## src/rtl/toggle_detect_w32.sv

```systemverilog
// Per-bit toggle detector feeding the 32-bit toggle-coverage reporter.
// Optional build macro TOGGLE_DEDUP_EN: pulse each bit only on its first completed toggle.
module toggle_detect_w32 #(
    parameter int WIDTH  = 32,
    parameter int WARMUP = 2,
    parameter int CNT_W  = 16
) (
    input  logic             clock,
    input  logic             reset,
    input  logic [WIDTH-1:0] signal,
    input  logic             clear,
    output logic [WIDTH-1:0] valid,
    output logic [WIDTH-1:0] covered,
    output logic [CNT_W-1:0] hit_count,
    output logic             all_covered
);

    localparam int PC_W  = $clog2(WIDTH + 1);
    localparam int SUM_W = CNT_W + PC_W;
    localparam int WC_W  = (WARMUP > 0) ? $clog2(WARMUP + 1) : 1;

    function automatic logic [PC_W-1:0] popcount(input logic [WIDTH-1:0] v);
        logic [PC_W-1:0] c;
        c = {PC_W{1'b0}};
        for (int i = 0; i < WIDTH; i++) begin
            c = c + PC_W'(v[i]);
        end
        return c;
    endfunction

    logic [WIDTH-1:0] prev_r;
    logic             armed_r;
    logic [WC_W-1:0]  warm_cnt_r;
    logic [WIDTH-1:0] rise_seen_r;
    logic [WIDTH-1:0] fall_seen_r;
    logic [WIDTH-1:0] covered_r;
    logic [WIDTH-1:0] valid_r;
    logic [CNT_W-1:0] hit_count_r;
    logic             all_covered_r;

    logic [WIDTH-1:0] gate_s;
    logic [WIDTH-1:0] rise_s;
    logic [WIDTH-1:0] fall_s;
    logic [WIDTH-1:0] done_s;
    logic [WIDTH-1:0] rise_seen_nx_s;
    logic [WIDTH-1:0] fall_seen_nx_s;
    logic [SUM_W-1:0] sum_s;
    logic [CNT_W-1:0] hit_count_nx_s;

    // Edge detection, toggle completion and saturating count update.
    always_comb begin
        gate_s         = {WIDTH{1'b1}};
        rise_s         = {WIDTH{1'b0}};
        fall_s         = {WIDTH{1'b0}};
        done_s         = {WIDTH{1'b0}};
        rise_seen_nx_s = rise_seen_r;
        fall_seen_nx_s = fall_seen_r;
        sum_s          = {SUM_W{1'b0}};
        hit_count_nx_s = hit_count_r;
`ifdef TOGGLE_DEDUP_EN
        // Once a bit is covered its edges are ignored entirely.
        gate_s = ~covered_r;
`else
        gate_s = {WIDTH{1'b1}};
`endif
        if (armed_r) begin
            rise_s = ~prev_r & signal & gate_s;
            fall_s = prev_r & ~signal & gate_s;
        end else begin
            rise_s = {WIDTH{1'b0}};
            fall_s = {WIDTH{1'b0}};
        end
        done_s         = (rise_seen_r | rise_s) & (fall_seen_r | fall_s);
        rise_seen_nx_s = (rise_seen_r | rise_s) & ~done_s;
        fall_seen_nx_s = (fall_seen_r | fall_s) & ~done_s;
        sum_s          = SUM_W'(hit_count_r) + SUM_W'(popcount(done_s));
        if (sum_s > SUM_W'({CNT_W{1'b1}})) begin
            hit_count_nx_s = {CNT_W{1'b1}};
        end else begin
            hit_count_nx_s = sum_s[CNT_W-1:0];
        end
    end

    // Sample history and warm-up sequencing; clear leaves these alone.
    always_ff @(posedge clock) begin
        if (reset) begin
            prev_r     <= {WIDTH{1'b0}};
            armed_r    <= 1'b0;
            warm_cnt_r <= WC_W'(WARMUP);
        end else begin
            prev_r <= signal;
            if (warm_cnt_r != {WC_W{1'b0}}) begin
                warm_cnt_r <= warm_cnt_r - WC_W'(1);
                armed_r    <= armed_r;
            end else begin
                warm_cnt_r <= warm_cnt_r;
                armed_r    <= 1'b1;
            end
        end
    end

    // Coverage state and registered outputs.
    always_ff @(posedge clock) begin
        if (reset) begin
            rise_seen_r   <= {WIDTH{1'b0}};
            fall_seen_r   <= {WIDTH{1'b0}};
            covered_r     <= {WIDTH{1'b0}};
            valid_r       <= {WIDTH{1'b0}};
            hit_count_r   <= {CNT_W{1'b0}};
            all_covered_r <= 1'b0;
        end else if (clear) begin
            rise_seen_r   <= {WIDTH{1'b0}};
            fall_seen_r   <= {WIDTH{1'b0}};
            covered_r     <= {WIDTH{1'b0}};
            valid_r       <= {WIDTH{1'b0}};
            hit_count_r   <= {CNT_W{1'b0}};
            all_covered_r <= 1'b0;
        end else begin
            rise_seen_r   <= rise_seen_nx_s;
            fall_seen_r   <= fall_seen_nx_s;
            covered_r     <= covered_r | done_s;
            valid_r       <= done_s;
            hit_count_r   <= hit_count_nx_s;
            all_covered_r <= &covered_r;
        end
    end

    assign valid       = valid_r;
    assign covered     = covered_r;
    assign hit_count   = hit_count_r;
    assign all_covered = all_covered_r;

endmodule

```

## config.mk

```make
export PLATFORM = ihp-sg13g2
export DESIGN_NAME = toggle_detect_w32
export DESIGN_NICKNAME = d
export VERILOG_FILES = /design/src/rtl/toggle_detect_w32.sv
export SDC_FILE = /design/constraint.sdc
export NUM_CORES = 1
export LEC_CHECK = 0
export BUFFER_PORTS_ARGS = -buffer_cell sg13g2_buf_2
export CORE_ASPECT_RATIO = 0.7
export CORE_MARGIN = 20
export CORE_UTILIZATION = 45
export DETAILED_ROUTE_END_ITERATION = 10
export PLACE_DENSITY = 0.7
export SYNTH_ARGS = -nofsm -noshare
export SYNTH_HDL_FRONTEND = slang
export SYNTH_SLANG_ARGS = --single-unit
```

## constraint.sdc

```tcl
create_clock -name clock -period 6.9 [get_ports clock]
set_clock_uncertainty 0.1 [all_clocks]
set_input_delay 1.035 -clock clock [delete_from_list [all_inputs] [get_ports clock]]
set_output_delay 1.035 -clock clock [all_outputs]
set_load 0.1 [all_outputs]
```

==> flow_summary.json, run 1 <==
{
  "use_metal3": 0.134,
  "grt_first_pass_wirelength_um": 57000,
  "antenna_found_initial": 0,
  "p_sw_uw": 417,
  "status": "finished, violations left",
  "post-cts-setup-buffer-count": 0,
  "seqPwrFrac": 0.559,
  "power.density_nw_per_um2": 117,
  "port_buffers": 115,
  "synth_top_cell_area_share": 0.472,
  "tightest_slew_ns": 0.569,
  "cts_tree": "done",
  "setup_tns_ns": 0,
  "post_cts_resized": 0,
  "seq_area_frac_synth": 0.472,
  "wl_per_cell_um": 23.7,
  "nNetsFinal": 1565,
  "crit_path_start_kind": "flip-flop",
  "cts_made_buffers": 49,
  "drv_cap": 0,
  "insertion_delay_ns": 0.38,
  "grt_usage": 0.0805,
  "dp_cells": 1479,
  "peakVddDrop_mv": 2.00,
  "vias_per_cell": 5.69,
  "grt_max_degree": 17,
  "intPower_uw": 2170,
  "max_freq_mhz": 207,
  "max_slew_margin": 0.773,
  "cts_hold_buf": 0,
  "rows": 44,
  "syn_avg_cell_area_um2": 15.4,
  "drive_gt1_frac": 0.112,
  "dieHeight_um": 211,
  "clk_pin_slew_ns": 0.03,
  "arrival_ns": 4.96,
  "drv_slew": 0,
  "final_cell_mix": "dfrbpq_1, tiehi, a21oi_1",
  "ant_nets": 0,
  "rsz0062_at_grt": "no",
  "synth.area.top_cells": "dfrbpq_1, a21oi_1, nand2_1",
  "setup_violations": 0,
  "overflow": 0,
  "drv_fanout": 1,
  "cts-root-buf": "buf_8",
  "gp_congestion": 0.527,
  "grt_pass1_vias": 8771,
  "cts_buffer_depth": 3,
  "fin_cells": 1540,
  "cp_data_required_time_ns": 7.04,
  "worst_setup_path_end_kind": "flip-flop",
  "clkPwrFrac": 0.398,
  "start_util": 0.462,
  "antenna_cells": 0,
  "critPathKind": "flip-flop to flip-flop",
  "violations": "max-fanout violations",
  "worst-path-max-fanout": 8,
  "io_pins": 116,
  "hpwlAfterDp_um": 28800,
  "finalHoldViolCount": 0,
  "fin_crit_sh": 0.699,
  "combPwrFrac": 0.042,
  "yosys.area.top_type": "dfrbpq_1",
  "metal4_usage": 0,
  "min_period_ns": 4.82,
  "die-area_um2": 59700,
  "rrSetupSlack_ns": 2.08,
  "firstDrtPassIters": 4,
  "synth.distinct_cells": 35,
  "swShare": 0.161,
  "synth-warning-count": 1,
  "syn_inst": 1214,
  "cellLeakagePower_uw": 1.25,
  "routed_wl_um": 36600,
  "vias": 8770,
  "nFillCells": 2289,
  "route.detailed.drc": 0,
  "fp.dieW_um": 284,
  "worstHoldPathType": "flip-flop to flip-flop",
  "cts_max_level": 5,
  "metal2_usage": 0.194,
  "netlist_area_um2": 18700,
  "ys_seq_elements": 180,
  "cts_num_sinks": 180,
  "drt_iter0_markers": 394,
  "grt.busiest_layer": "Metal2",
  "syn2layout_area_growth_pct": 18.7,
  "tap_cells": 0,
  "core_um2": 40500
}
==> per-layer routing <==
| layer | wire [um] | vias to the layer above | part of all wire |
|---|---|---|---|
| Metal2 | 19100 | 3856 | 0.52 |
| Metal5 | 44 | - | 0.0012 |
| Metal1 | - | 4736 | - |
| Metal4 | 839 | 6 | 0.023 |
| Metal3 | 16600 | 172 | 0.45 |
==> flip-flops by register name (all words and copies together), names as in the netlist <==
signal and flops:
all_covered 1, armed_r 1, covered 32, fall_seen_r 32, hit_count 16, prev_r 32, rise_seen_r 32, valid 32
warm_cnt_r 2
==> cell families after synthesis <==
kind of cell    synth area share
xor+xnor                  0.0458
flops                      0.472
simple gates               0.246
mux                       0.0127
other cells             0.000388
compound gates             0.156
buf+inv                   0.0665
==> cell type report <==
class / instances / area [um2] / area share
multi-input combinational: 869 / 8630 / 0.389
timing repair buffer: 165 / 1410 / 0.0634
sequential: 180 / 8820 / 0.397
clock buffer: 49 / 1500 / 0.0678
tie: 180 / 1310 / 0.0589
clock inverter: 12 / 65.3 / 0.00294
inverter: 85 / 463 / 0.0209
==> stage by stage <==
step | hold WS [ns] | utilization | total power [uW] | setup slack (ns) | cell area (um2)
2_1_floorplan | 0.145 | - | 1540 | 2.96 | 20000
3_3_place_gp | 0.161 | 0.509 | 1560 | 2.01 | 20600
3_5_place_dp | 0.166 | 0.509 | 1570 | 1.88 | 20600
4_1_cts | 0.188 | 0.548 | 2600 | 2.09 | 22200
5_1_grt | 0.204 | 0.548 | 2660 | 1.56 | 22200
6_report | 0.183 | 0.548 | 2590 | 2.08 | 22200
==> final timing paths <==
| check | to | from | depth (start not counted) |
|---|---|---|---|
| hold / removal | warm_cnt_r[0] | warm_cnt_r[0] | 1 |
| setup reg to reg | hit_count[2] | armed_r | 20 |
| hold reg to reg | warm_cnt_r[0] | warm_cnt_r[0] | 1 |
| setup / recovery | hit_count[2] | armed_r | 20 |
==> worst max-delay path: stages (launching register included) <==
cell and delay (ns):
dfrbpq_1 0.27, buf_1 0.19, buf_1 0.17, buf_1 0.18, buf_1 0.18, nor2b_1 0.14, a221oi_1 0.22, a21o_1 0.17
a221oi_1 0.45, xor2_1 0.29, o21ai_1 0.08, or4_1 0.20, and4_1 0.14, xnor2_1 0.12, xnor2_1 0.20, o21ai_1 0.30
a21oi_1 0.16, nor3_1 0.29, a221oi_1 0.33, nand3b_1 0.38, a21oi_1 0.12
==> power by group through the flow <==
stage	sequential [uW]	combinational, uW	clock [uW]
global route	1450	123	1090
detailed placement	1460	107	0
floorplan	1460	81.6	0
finish	1450	109	1030
global placement	1460	104	0
CTS	1450	107	1050
==> cells in the mapped netlist (all sizes together) <==
cell	instances
and2	59
nor2b	64
and4	7
inv	85
xnor2	45
nor3	74
nor4	5
or4	3
nand2	93
xor2	14
a221oi	28
nand3	8
or2	15
a21oi	138
and3	5
buf	79
nand2b	71
nand4	12
a21o	20
dfrbpq	180
nand3b	24
o21ai	44
mux2	13
tiehi	1
nor2	64
a22oi	55
or3	8
Power figures use the tool's default switching activity.
==> inputs of run 2 (changes only) <==
- clock period: 6.9 -> 4.59 ns (I/O delays scaled with it)
==> flow_summary.json, run 2 (same netlist as run 1, synthesis figures left out) <==
{
  "cp_data_required_time_ns": 4.73,
  "critPathSlowestCell": "a221oi_1",
  "max_freq_mhz": 240,
  "tightest_slew_ns": 0.471,
  "firstDrtPassIters": 5,
  "fin_crit_sh": 0.906,
  "finalHoldViolCount": 0,
  "clkPwrFrac": 0.399,
  "crit_path_start_kind": "flip-flop",
  "wl_per_cell_um": 23.8,
  "p_sw_uw": 635,
  "grt_max_degree": 17,
  "cts_buffer_depth": 3,
  "nFillCells": 2239,
  "critPathMaxStageDelay_ns": 0.39,
  "crit_buf_inv": 2,
  "cts_tree": "done",
  "seqPwrFrac": 0.558,
  "drt_iter0_markers": 380,
  "gp_congestion": 0.525,
  "port_buffers": 115,
  "whs_ns": 0.172,
  "syn2layout_area_growth_pct": 19.5,
  "cts_made_buffers": 49,
  "drv_fanout": 1,
  "combPwrFrac": 0.043,
  "core_um2": 40500,
  "status": "finished, violations left",
  "io_pins": 116,
  "post_cts_resized": 0,
  "rsz0062_at_grt": "no",
  "violations": "max-fanout violations",
  "max_slew_margin": 0.812,
  "drive_gt1_frac": 0.111,
  "critPathKind": "flip-flop to flip-flop",
  "drv_slew": 0,
  "setup_violations": 0,
  "grt_usage": 0.0814,
  "rrSetupSlack_ns": 0.43,
  "holdPathEnd": "warm_cnt_r[0]",
  "cts_hold_buf": 0,
  "min_path_cells": 1,
  "tap_cells": 0,
  "die-area_um2": 59700,
  "fp.dieW_um": 284,
  "dieHeight_um": 211,
  "intPower_uw": 3260,
  "rows": 44,
  "routed_wl_um": 37200,
  "worst-path-max-fanout": 8,
  "min_period_ns": 4.16,
  "nNetsFinal": 1587,
  "drv_cap": 0,
  "antenna_found_initial": 0,
  "insertion_delay_ns": 0.37,
  "crit_chain": "buf_1, buf_1, nor2b_1, a221oi_1, a21oi_1, nor4_1, nor2_2, xnor2_1, xnor2_1, xor2_1, mux2_1, a21oi_1, o21ai_1, a21oi_1, nor3_1, a221oi_1, nand3b_1, a21oi_1",
  "ant_nets": 0,
  "antenna_cells": 0,
  "cts_num_sinks": 180,
  "cts_max_level": 5,
  "cp_top_family": "compound AO/OA/AOI/OAI gates",
  "cts-root-buf": "buf_8",
  "route.detailed.drc": 0,
  "peakVddDrop_mv": 3.79,
  "post-cts-setup-buffer-count": 0,
  "final_cell_mix": "dfrbpq_1, tiehi, a21oi_1",
  "grt_pass1_vias": 8937,
  "setup_tns_ns": 0,
  "r2r-end": "hit_count[1]",
  "power.density_nw_per_um2": 174,
  "worstHoldPathType": "flip-flop to flip-flop",
  "grt_first_pass_wirelength_um": 58100,
  "clk_pin_slew_ns": 0.03,
  "hp-start": "warm_cnt_r[0]",
  "cellLeakagePower_uw": 1.25,
  "swShare": 0.163,
  "worst_setup_path_end_kind": "flip-flop",
  "crit_top_cell": "a21oi_1",
  "r2r_start": "armed_r",
  "arrival_ns": 4.30,
  "hpwlAfterDp_um": 29400,
  "overflow": 0,
  "start_util": 0.462,
  "reg2reg_depth": 18,
  "vias": 8870,
  "vias_per_cell": 5.68
}
run 2: cell count changes in the layout (fill, tap and decap cells not counted):
cell,previous run,this run
buf_1,50,72
run 2: how the worst max path moves through the flow:
stage	from	cells past startpoint	slack [ns]	end
4_1_cts	armed_r	18	0.46	hit_count[1]
5_1_grt	armed_r	19	0.04	hit_count[1]
6_report	armed_r	18	0.43	hit_count[1]
3_5_place_dp	signal[12]	17	0.23	hit_count[1]
3_3_place_gp	signal[6]	18	0.39	hit_count[2]
2_1_floorplan	signal[2]	20	0.99	hit_count[9]
run 2: power groups by stage:
stage	Sequential (uW)	Clock [uW]	Combinational, uW
floorplan	2190	0	123
global placement	2190	0	159
detailed placement	2190	0	164
CTS	2170	1580	165
global route	2180	1650	188
finish	2170	1550	167
run 2: routing by layer:
| metal | GRT usage | up-vias | wire, um | share of wire |
|---|---|---|---|---|
| Metal3 | 0.136 | 161 | 16900 | 0.45 |
| Metal5 | 0 | - | 0 | 0 |
| Metal1 | - | 4778 | - | - |
| Metal2 | 0.196 | 3931 | 19500 | 0.53 |
| Metal4 | 0.0000722 | 0 | 789 | 0.021 |
run 2: worst reg2reg max path, stage by stage (launching register included):
cell and delay, ns:
dfrbpq_1 0.19, buf_1 0.16, buf_1 0.16, nor2b_1 0.09
a221oi_1 0.39, a21oi_1 0.16, nor4_1 0.33, nor2_2 0.17
xnor2_1 0.13, xnor2_1 0.18, xor2_1 0.27, mux2_1 0.20
a21oi_1 0.08, o21ai_1 0.24, a21oi_1 0.16, nor3_1 0.23
a221oi_1 0.29, nand3b_1 0.38, a21oi_1 0.13
run 2: cell type report:
cell class,instances,area (um2),area share
Clock buffer,49,1500,0.0673
Tie cell,180,1310,0.0585
Timing Repair Buffer,187,1570,0.0701
Multi-Input combinational cell,869,8630,0.386
Inverter,85,463,0.0207
Clock inverter,12,65.3,0.00292
Sequential cell,180,8820,0.395
run 2: through the flow:
| step | util | cells | total power, uW | worst slack (ns) | area (um2) |
|---|---|---|---|---|---|
| after floorplan | - | 1393 | 2310 | 0.992 | 20000 |
| final | 0.552 | 1562 | 3900 | 0.429 | 22300 |
| after CTS | 0.552 | 1562 | 3920 | 0.461 | 22300 |
| after global routing | 0.552 | 1562 | 4010 | 0.0436 | 22300 |
| after global placement | 0.513 | 1501 | 2350 | 0.386 | 20800 |
| after detailed placement | 0.513 | 1501 | 2360 | 0.235 | 20800 |
